File: src/rtl/wrap_event_reporter.sv
// wrap_event_reporter: watches a free-running down counter, counts its wraps
// (0 -> all-ones) into a modular epoch, and queues each new epoch in a small
// FIFO offered over a valid/ready handshake. Dropped events set a sticky
// overflow flag.
// Optional build macro ERR_CHECK_EN adds a sticky seq_err flag for count
// discontinuities. Without the macro, seq_err is tied to 0.
module wrap_event_reporter #(
    parameter int CNT_W   = 4,
    parameter int EPOCH_W = 8,
    parameter int DEPTH   = 4
) (
    input  logic                     clk,
    input  logic                     reset,
    input  logic [CNT_W-1:0]         cnt_in,
    output logic                     out_valid,
    input  logic                     out_ready,
    output logic [EPOCH_W-1:0]       out_epoch,
    output logic [$clog2(DEPTH):0]   out_level,
    output logic                     overflow,
    output logic                     seq_err
);

    localparam int AW = $clog2(DEPTH);
    localparam int LW = AW + 1;
    localparam logic [LW-1:0] FULL = LW'(DEPTH);

    logic [CNT_W-1:0]               prev_q, prev_d;
    logic                           prev_valid_q;
    logic [EPOCH_W-1:0]             epoch_q, epoch_d, epoch_inc;
    logic [DEPTH-1:0][EPOCH_W-1:0]  mem_q;
    logic [AW-1:0]                  wr_ptr_q, wr_ptr_d, rd_ptr_q, rd_ptr_d;
    logic [LW-1:0]                  level_q, level_d;
    logic                           overflow_q, overflow_d;

    logic wrap, full, pop, push, drop;

    // The wrap is seen as the transition from a sampled 0 to all-ones.
    // The first cycle after reset has no valid history, so it is ignored.
    assign wrap      = prev_valid_q && (prev_q == '0) && (cnt_in == {CNT_W{1'b1}});
    assign epoch_inc = epoch_q + EPOCH_W'(1);
    assign full      = (level_q == FULL);
    // Pop decisions use the registered level only, so a just-pushed entry
    // is never forwarded in the same cycle.
    assign pop       = (level_q != '0) && out_ready;
    // A full FIFO can still accept an entry when the head leaves in the same cycle.
    assign push      = wrap && (!full || pop);
    assign drop      = wrap && full && !pop;

    assign out_valid = (level_q != '0);
    assign out_epoch = out_valid ? mem_q[rd_ptr_q] : '0;
    assign out_level = level_q;
    assign overflow  = overflow_q;

    // Next-state for the sampler, epoch counter, FIFO pointers and flags.
    always_comb begin
        prev_d     = cnt_in;
        epoch_d    = epoch_q;
        wr_ptr_d   = wr_ptr_q;
        rd_ptr_d   = rd_ptr_q;
        level_d    = level_q;
        overflow_d = overflow_q;
        // The epoch advances on every wrap, whether or not the push is dropped.
        if (wrap)
            epoch_d = epoch_inc;
        if (push)
            wr_ptr_d = wr_ptr_q + AW'(1);
        if (pop)
            rd_ptr_d = rd_ptr_q + AW'(1);
        if (push && !pop)
            level_d = level_q + LW'(1);
        else if (!push && pop)
            level_d = level_q - LW'(1);
        if (drop)
            overflow_d = 1'b1;
    end

    // State registers. An asynchronous reset clears everything, including
    // queued epochs.
    always_ff @(posedge clk or posedge reset) begin
        if (reset) begin
            prev_q       <= '0;
            prev_valid_q <= 1'b0;
            epoch_q      <= '0;
            wr_ptr_q     <= '0;
            rd_ptr_q     <= '0;
            level_q      <= '0;
            overflow_q   <= 1'b0;
        end else begin
            prev_q       <= prev_d;
            prev_valid_q <= 1'b1;
            epoch_q      <= epoch_d;
            wr_ptr_q     <= wr_ptr_d;
            rd_ptr_q     <= rd_ptr_d;
            level_q      <= level_d;
            overflow_q   <= overflow_d;
        end
    end

    // FIFO storage. The pushed value is the post-increment epoch, so the
    // first wrap pushes 1.
    always_ff @(posedge clk or posedge reset) begin
        if (reset)
            mem_q <= '0;
        else if (push)
            mem_q[wr_ptr_q] <= epoch_inc;
    end

`ifdef ERR_CHECK_EN
    logic [CNT_W-1:0] prev_dec;
    logic             seq_err_q, seq_err_d;

    assign prev_dec = prev_q - CNT_W'(1);

    // Any step other than a decrement by one is a discontinuity.
    // Wrap detection runs independently of this check.
    always_comb begin
        seq_err_d = seq_err_q;
        if (prev_valid_q && (cnt_in != prev_dec))
            seq_err_d = 1'b1;
    end

    // Sticky discontinuity flag.
    always_ff @(posedge clk or posedge reset) begin
        if (reset)
            seq_err_q <= 1'b0;
        else
            seq_err_q <= seq_err_d;
    end

    assign seq_err = seq_err_q;
`else
    assign seq_err = 1'b0;
`endif

endmodule

File: config.mk
export PLATFORM = asap7
export DESIGN_NAME = wrap_event_reporter
export DESIGN_NICKNAME = d
export VERILOG_FILES = /design/src/rtl/wrap_event_reporter.sv
export SDC_FILE = /design/constraint.sdc
export NUM_CORES = 1
export LEC_CHECK = 0
export ABC_AREA = 1
export CAP_MARGIN = 20
export CORE_UTILIZATION = 35
export CORNER = TC
export CTS_CLUSTER_SIZE = 14
export DETAILED_ROUTE_END_ITERATION = 7
export DONT_BUFFER_PORTS = 1
export GPL_ROUTABILITY_DRIVEN = 0
export GPL_TIMING_DRIVEN = 0
export PLACE_DENSITY = 0.59
export SLEW_MARGIN = 30
export SYNTH_ARGS = -nofsm -noshare
export SYNTH_HDL_FRONTEND = slang
export SYNTH_SLANG_ARGS = --single-unit
export TNS_END_PERCENT = 30
File: constraint.sdc
# times in ps, capacitances in fF
create_clock -name clk -period 380 [get_ports clk]
set_input_delay 95 -clock clk [delete_from_list [all_inputs] [get_ports clk]]
set_output_delay 95 -clock clk [all_outputs]
set_load 1 [all_outputs]
==> reports/summary.txt, run 1 <==
Status: complete, no violations
Cts hold-fix bufs: 0
Placed instance area: 49.4 um^2
Unrepaired setup endpoints after global routing: no
Slowest-stage cell, CP: DFFASRHQNx1
Async S/R FF share, synth: 100%
Most frequent cell after synthesis: OAI21x1
HPWL Detailed: 596 um
Crit-path cells: BUFx2, INVx1, AO21x1, AO21x1, AOI21x1
Setup TNS: 0 ps
Layout Utilization: 40.7%
CP dominant cell by count: AO21x1
Die Span Y: 13.2 um
Worst hold path type: in2reg
Pin count of the biggest net entering global routing: 23
CP Capture Type: output port
Pwr dens: 8530 mW/mm^2
Average cell area after synthesis: 0.145 um^2
Startpoint Class: flip-flop
First-pass GRT wire length: 1270 um
Yosys top cell by area: DFFASRHQNx1
WP data arrival: 264 ps
TritonCTS clock tree: built
Clock latency on the worst-skew pair: 59 ps
Max VDD drop: 0.00350 V
Hold Slack: 16.2 ps
Drt drc: 0
Via count: 2,616
Sequential share of power: 31.3%
Port Buffers: 0
H-Tree Depth: 2
Drt pass-1 iters: 4
F_max: 2790 MHz
Max Cap Viol: 0
Switching share of power: 40.6%
Io pins: 21
Worst EP required: 285 ps
Endpoints failing setup: 0
Comb pwr share: 44.7%
Pre-CTS setup slack: 33.6 ps
Final slew viol count: 0
Cell variety after synth: 28
Top post-synthesis cells by area: DFFASRHQNx1 46%, OAI21x1 18%, AO21x1 7.6%
Num Clock Sinks: 53
Die Wd: 13.2 um
Num CTS Buffers: 5
Syn Inst Count: 304
Clock Power Share: 24.1%
DR iter-0 viols: 32
Ys flop type: DFFASRHQNx1
Finished layout cell area: 50.4 um^2
Synthesized cell area: 44.0 um^2
Total GRT Usage: 5.67%
Yosys reg bits: 53
WL final: 760 um
Area Growth Syn to Fin: 14.6%
Fin. Hold Viols: 0
Die area: 174 um^2
Seq/Total Area, Yosys: 45.7%
Ant. Diodes: 0
CP Max Fanout: 10
Reg clk slew, reported paths: 28 ps
Starting density of the core: 35.5%
Max Root-Sink Buffers: 2
Top cells by count, synth: 69 x OAI21x1, 57 x INVx1, 53 x DFFASRHQNx1
Setup CP Type: reg2out
Post-layout net count: 374
Slew Limit Headroom: 65.3%
CP max stage delay: 57 ps
Period minus WS final: 359 ps
Core Area: 124 um^2
Tcrit/Tclk final: 94.4%
WL/cell: 1.69 um
Static leakage: 35.5 nW
Antenna Violating Nets Remaining: 0
Sw power: 0.175 mW
Total congestion overflow: 0
Syn. warnings: 1
DR vias/cell: 5.83
Clock skew: 4.09 ps
Root buf cell: BUFx4
Vias in the first global route: 2,549
# rows: 41
Final worst slack: 21.3 ps
Top cell type's share of synthesized area: 45.7%
Worst-Margin Slew: 111 ps
Cell internal pwr: 0.255 mW
Share of cells above drive strength 1: 15.5%
[registers in the layout, indices dropped and copies added (netlist names)]
name	count
wr_ptr_q	2
prev_valid_q	1
rd_ptr_q	2
overflow	1
epoch_q	8
out_level	3
mem_q	32
prev_q	4
[cell type report]
cell class              instances  area, um^2
fillers                       620        73.3
flip-flops and latches         53        20.1
multi-input cells             175        19.8
inverters                      61        2.80
tie cells                      55        2.41
well taps                      82        2.39
plain buffers                  12        1.12
clock buffers                   8        1.06
repair buffers                  3       0.700
[cells by family after synthesis]
| group | count (synthesis) | synth area share, % |
|---|---|---|
| compound gates | 116 | 28.2 |
| xor+xnor | 14 | 5.11 |
| fa+ha+maj | 1 | 0.464 |
| buf+inv | 74 | 9.02 |
| flops | 53 | 45.7 |
| other cells | 2 | 0.199 |
| simple gates | 44 | 11.3 |
[power groups by stage]
stage | registers, mW | logic [mW] | clock network [mW]
6_report | 0.134 | 0.192 | 0.103
5_1_grt | 0.135 | 0.205 | 0.111
4_1_cts | 0.135 | 0.198 | 0.106
3_5_place_dp | 0.138 | 0.197 | 0
3_3_place_gp | 0.138 | 0.194 | 0
2_1_floorplan | 0.137 | 0.171 | 0
[metrics by stage]
| step | std cells | total power, mW |
|---|---|---|
| floorplan | 357 | 0.308 |
| global placement | 439 | 0.332 |
| detailed placement | 442 | 0.336 |
| CTS | 450 | 0.439 |
| global route | 449 | 0.451 |
| finish | 449 | 0.430 |
[cell usage in the layout, fill, tap and decap left out, types with 2 or more instances in the layout]
cell         synthesis  routed
AND3x1               2       2
AO21x1              38      38
AOI21x1              9       9
BUFx10               0       2
BUFx2                6       5
BUFx3                4       4
BUFx4                0       5
BUFx6f               2       2
BUFx8                0       2
DFFASRHQNx1         53      53
INVx1               57      55
INVx2                2       4
NAND2x1             11      11
NAND2x2              7       7
NAND3x1              3       3
NOR2x1               9       9
NOR2x2               4       4
NOR3x1               2       2
OAI21x1             69      69
OR3x1                2       2
TIEHIx1              1      54
XOR2x2              14      14
[worst max-delay path, delay by kind of cell, from the launching register on]
family                 cells  cell delay, ps
buffers and inverters      2              73
AOI/OAI and AO/OA          3              73
DFF                        1              57
[layer usage]
layer,global-route usage (%),up-vias,routed length (um)
M1,-,1031,-
M2,12.4,1498,294
M3,12.3,68,403
M4,1.56,19,47
M5,1.22,0,14
M6,0,0,0
M7,0,-,0
[what timing repair did]
action                     4_1_cts  5_1_grt
cloned                           0        0
setup endpoints to repair        2        2
resized for setup                1        0
setup buffers                    0        0
[worst paths after layout]
kind | slack [ps] | end | cells past startpoint | startpoint
hold / removal | 16 | prev_q[1] | 0 | cnt_in[1]
setup reg to reg | 53 | out_level[2] | 10 | prev_q[2]
setup / recovery | 21 | out_epoch[0] | 5 | rd_ptr_q[0]
max in group asynchronous | 268 | mem_q[10] | 4 | reset
min in group asynchronous | 30 | epoch_q[3] | 2 | reset
hold reg to reg | 64 | out_level[1] | 1 | out_level[1]
(Power assumes the default switching activity.)
==> run 2: changes to the inputs <==
- CORE_UTILIZATION: 35 -> 60
- PLACE_DENSITY: 0.59 -> 0.86
==> run 2 against run 1 <==
Against the previous run: cell count down 4.7%; clock skew increased by 3.0 ps; combinational power about the same; first-iteration DRC count is 9.4% lower; clock-buffer cell count did not move; core utilization rose by 29 points; power fell by 2.5%; largest cell class unchanged; sequential share of layout area grew 0.73 points; sequential power about the same; die area fell by 36%.
==> reports/summary.txt, run 2 (synthesis results as in run 1) <==
Via count: 2,661
Die Span Y: 10.6 um
Vias in the first global route: 2,597
H-Tree Depth: 2
Io pins: 21
Max Root-Sink Buffers: 2
CP Max Fanout: 10
Antenna Violating Nets Remaining: 0
# rows: 31
Port Buffers: 0
Setup CP Type: reg2out
Drt pass-1 iters: 3
DR vias/cell: 6.22
WL/cell: 1.72 um
Worst EP required: 285 ps
Period minus WS final: 364 ps
CP Capture Point: out_epoch[2]
WP data arrival: 269 ps
Num Clock Sinks: 53
Cts hold-fix bufs: 0
Worst hold path type: in2reg
CP Capture Type: output port
Die Wd: 10.6 um
Tcrit/Tclk final: 95.8%
Reg clk slew, reported paths: 45 ps
Status: complete, no violations
Num CTS Buffers: 5
Max Cap Viol: 0
Largest reg by FF count: mem_q
Root buf cell: BUFx2
Unrepaired setup endpoints after global routing: no
Max VDD drop: 0.00272 V
TritonCTS clock tree: built
Total congestion overflow: 0
R2R setup slack: 48 ps
# fillers: 373
F_max: 2750 MHz
Startpoint Class: flip-flop
Share of cells above drive strength 1: 15.3%
Worst-case reg-to-reg path depth: 10
Static leakage: 35.0 nW
Total GRT Usage: 8.78%
R2r endpoint: out_level[2]
Core Area: 71.4 um^2
Final slew viol count: 0
Leading cell type in the layout, fill and taps excluded: OAI21x1
Starting density of the core: 61.6%
Drt drc: 0
Pwr dens: 8470 mW/mm^2
Most frequent cells in the layout: 69 x OAI21x1, 55 x INVx1, 54 x TIEHIx1
Clock latency on the worst-skew pair: 59 ps
Ant. Diodes: 0
Pin count of the biggest net entering global routing: 24
Post-layout net count: 373
Die area: 112 um^2
Clock skew: 7.04 ps
Setup Buffers After CTS: 0
Endpoints failing setup: 0
Max FFs per register: 32
Slew Limit Headroom: 66.1%
WL final: 736 um
CTS resizes: 1
DR iter-0 viols: 29
Setup TNS: 0 ps
HPWL Detailed: 578 um
Worst-Margin Slew: 109 ps
Largest regs: mem_q: 32 flops, epoch_q: 8 flops, prev_q: 4 flops
Area Growth Syn to Fin: 12.6%
Fin. Hold Viols: 0
First-pass GRT wire length: 1250 um
CP startpoint: rd_ptr_q[0]
Reg-to-Reg Start: prev_q[1]
Total power: 0.419 mW
run 2: area by class of cell:
type | count | area (um^2) | share of cell area, %
Timing Repair Buffer | 2 | 0.525 | 1.06
Buffer | 12 | 1.12 | 2.27
Tie cell | 55 | 2.41 | 4.86
Clock buffer | 8 | 0.919 | 1.86
Multi-Input combinational cell | 175 | 19.8 | 40.1
Tap cell | 62 | 1.81 | 3.65
Inverter | 61 | 2.80 | 5.66
Sequential cell | 53 | 20.1 | 40.6
run 2: stage by stage:
step / worst slack [ps] / area (um^2) / util [%] / cells / hold WS (ps)
2_1_floorplan: 50.7 / 46.3 / - / 357 / 61.0
5_1_grt: 4.88 / 49.5 / 69.3 / 428 / 4.51
4_1_cts: 2.22 / 49.6 / 69.4 / 429 / 9.41
6_report: 15.8 / 49.5 / 69.3 / 428 / 9.56
3_3_place_gp: 38.3 / 48.1 / 67.4 / 419 / 63.0
3_5_place_dp: 29.3 / 48.6 / 68.1 / 421 / 64.1
run 2: worst max-delay path, cell delays in order (launching register included):
cell and delay (ps):
DFFASRHQNx1 62, BUFx2 32, INVx1 42, AO21x1 33
AO21x1 26, AOI21x1 15
run 2: how the worst min path moves through the flow:
stage | depth (start not counted) | slack [ps] | to | start
finish | 0 | 10 | prev_q[3] | cnt_in[3]
global route | 0 | 5 | prev_q[1] | cnt_in[1]
CTS | 0 | 9 | prev_q[3] | cnt_in[3]
detailed placement | 1 | 64 | out_level[1] | out_level[1]
global placement | 1 | 63 | out_level[1] | out_level[1]
floorplan | 1 | 61 | out_level[1] | out_level[1]
run 2: metal layers:
| metal | vias to the layer above | global-route usage, % | wire, um |
|---|---|---|---|
| M2 | 1488 | 18.7 | 248 |
| M4 | 21 | 2.19 | 62 |
| M3 | 123 | 19.6 | 409 |
| M6 | 0 | 0 | 0 |
| M5 | 0 | 1.94 | 16 |
| M1 | 1029 | - | - |
| M7 | - | 0 | 0 |
run 2: power by group:
group,leakage [nW],switching (mW),internal (mW)
combinational,25.7,0.116,0.0780
clock,1.13,0.0497,0.0421
sequential,8.17,0.0101,0.124
total,35.0,0.175,0.244
==> run 3: changes to the inputs <==
- clock period: 380 -> 425 ps (I/O delays scaled with it)
==> run 3 against run 2 <==
Against the previous run: flip-flop and latch count unchanged; clock-buffer cell count unchanged; global-route usage unchanged; power is 10% lower; cell count up 0.23%; clock skew grew 0.21 ps; critical path depth rose by 1; critical endpoint is now out_epoch[6]; largest cell class unchanged; highest routed layer unchanged.
==> reports/summary.txt, run 3 (synthesis results as in run 1) <==
M2 WL: 249 um
CP Capture Type: output port
Static leakage: 35.0 nW
Hold Slack: 20.3 ps
Total congestion overflow: 0
Setup CP Type: reg2out
Pre-CTS setup slack: 63.0 ps
Vias in the first global route: 2,597
Clock latency on the worst-skew pair: 59 ps
WL final: 740 um
Worst EP required: 319 ps
DR WL M4: 59 um
H-Tree Depth: 2
Pwr dens: 7590 mW/mm^2
Ant. Diodes: 0
Share of cells above drive strength 1: 15.3%
Most frequent cells in the layout: 69 x OAI21x1, 56 x INVx1, 54 x TIEHIx1
WP data arrival: 297 ps
Slew Limit Headroom: 66.0%
Dpl cells: 421
Area Growth Syn to Fin: 12.7%
Unrepaired setup endpoints after global routing: no
Io pins: 21
Setup TNS: 0 ps
Total GRT Usage: 8.78%
Startpoint Class: flip-flop
Largest regs: mem_q: 32 flops, epoch_q: 8 flops, prev_q: 4 flops
Reg clk slew, reported paths: 46 ps
Setup Buffers After CTS: 0
TritonCTS clock tree: built
Status: complete, no violations
Via count: 2,676
Post-layout net count: 374
DR iter-0 viols: 31
Fin. Hold Viols: 0
First-pass GRT wire length: 1250 um
Worst hold path type: in2reg
Wire length on M3: 415 um
CP Max Fanout: 10
WL/cell: 1.72 um
Leading cell type in the layout, fill and taps excluded: OAI21x1
Drt pass-1 iters: 2
# rows: 31
Worst-Margin Slew: 109 ps
Die Wd: 10.6 um
Core Area: 71.4 um^2
Max Root-Sink Buffers: 2
Crit path max-delay family: buffers and inverters
Final slew viol count: 0
Period minus WS final: 404 ps
Die area: 112 um^2
Antenna Violating Nets Remaining: 0
Die Span Y: 10.6 um
Final worst slack: 21.3 ps
Crit-path cells: BUFx2, INVx1, BUFx2, AO21x1, AO21x1, AOI21x1
Non-Filler Instances: 429
Max VDD drop: 0.00242 V
HPWL Detailed: 578 um
Num CTS Buffers: 5
Bufs and invs on worst path: 3
Largest reg by FF count: mem_q
Starting density of the core: 61.6%
Max Cap Viol: 0
DR vias/cell: 6.24
Pin count of the biggest net entering global routing: 24
Slowest-stage cell, CP: DFFASRHQNx1
Clock skew: 7.26 ps
CTS resizes: 0
Tcrit/Tclk final: 95.0%
Drt drc: 0
Endpoints failing setup: 0
CP max stage delay: 62 ps
Total power: 0.376 mW
Port Buffers: 0
F_max: 2480 MHz
Root buf cell: BUFx2
Cts hold-fix bufs: 0
Num Clock Sinks: 53
Max FFs per register: 32
[run 3: worst paths after layout]
check	cells past startpoint	to	start	slack (ps)
max	6	out_epoch[6]	rd_ptr_q[1]	21
min	0	prev_q[2]	cnt_in[2]	20
max reg2reg	10	out_level[2]	prev_q[1]	92
min reg2reg	1	out_level[1]	out_level[1]	62
max in group asynchronous	3	rd_ptr_q[1]	reset	306
min in group asynchronous	1	prev_valid_q	reset	32
[run 3: power by group]
part / total, mW / internal [mW] / leakage (nW) / switching (mW)
sequential: 0.120 / 0.111 / 8.17 / 0.00905
combinational: 0.174 / 0.0708 / 25.7 / 0.103
clock: 0.0823 / 0.0376 / 1.13 / 0.0447
[run 3: routing by layer]
metal / global-route usage [%] / vias to the layer above / share of wire [%]
M1: - / 1031 / -
M2: 18.7 / 1507 / 34
M3: 19.6 / 119 / 56
M4: 2.19 / 19 / 8.0
M5: 1.94 / 0 / 2.2
M6: 0 / 0 / 0
M7: 0 / - / 0
[run 3: layout make-up]
type                            instances  area (um^2)
Fill cell                             375         21.9
Sequential cell                        53         20.1
Multi-Input combinational cell        175         19.8
Inverter                               61         2.78
Tie cell                               55         2.41
Tap cell                               62         1.81
Buffer                                 13         1.20
Clock buffer                            8        0.919
Timing Repair Buffer                    2        0.525
[run 3: through the flow]
step	instance area, um^2	utilization, %
after floorplan	46.3	-
after global placement	48.1	67.4
after detailed placement	48.6	68.1
after CTS	49.6	69.4
after global routing	49.6	69.4
final	49.6	69.4
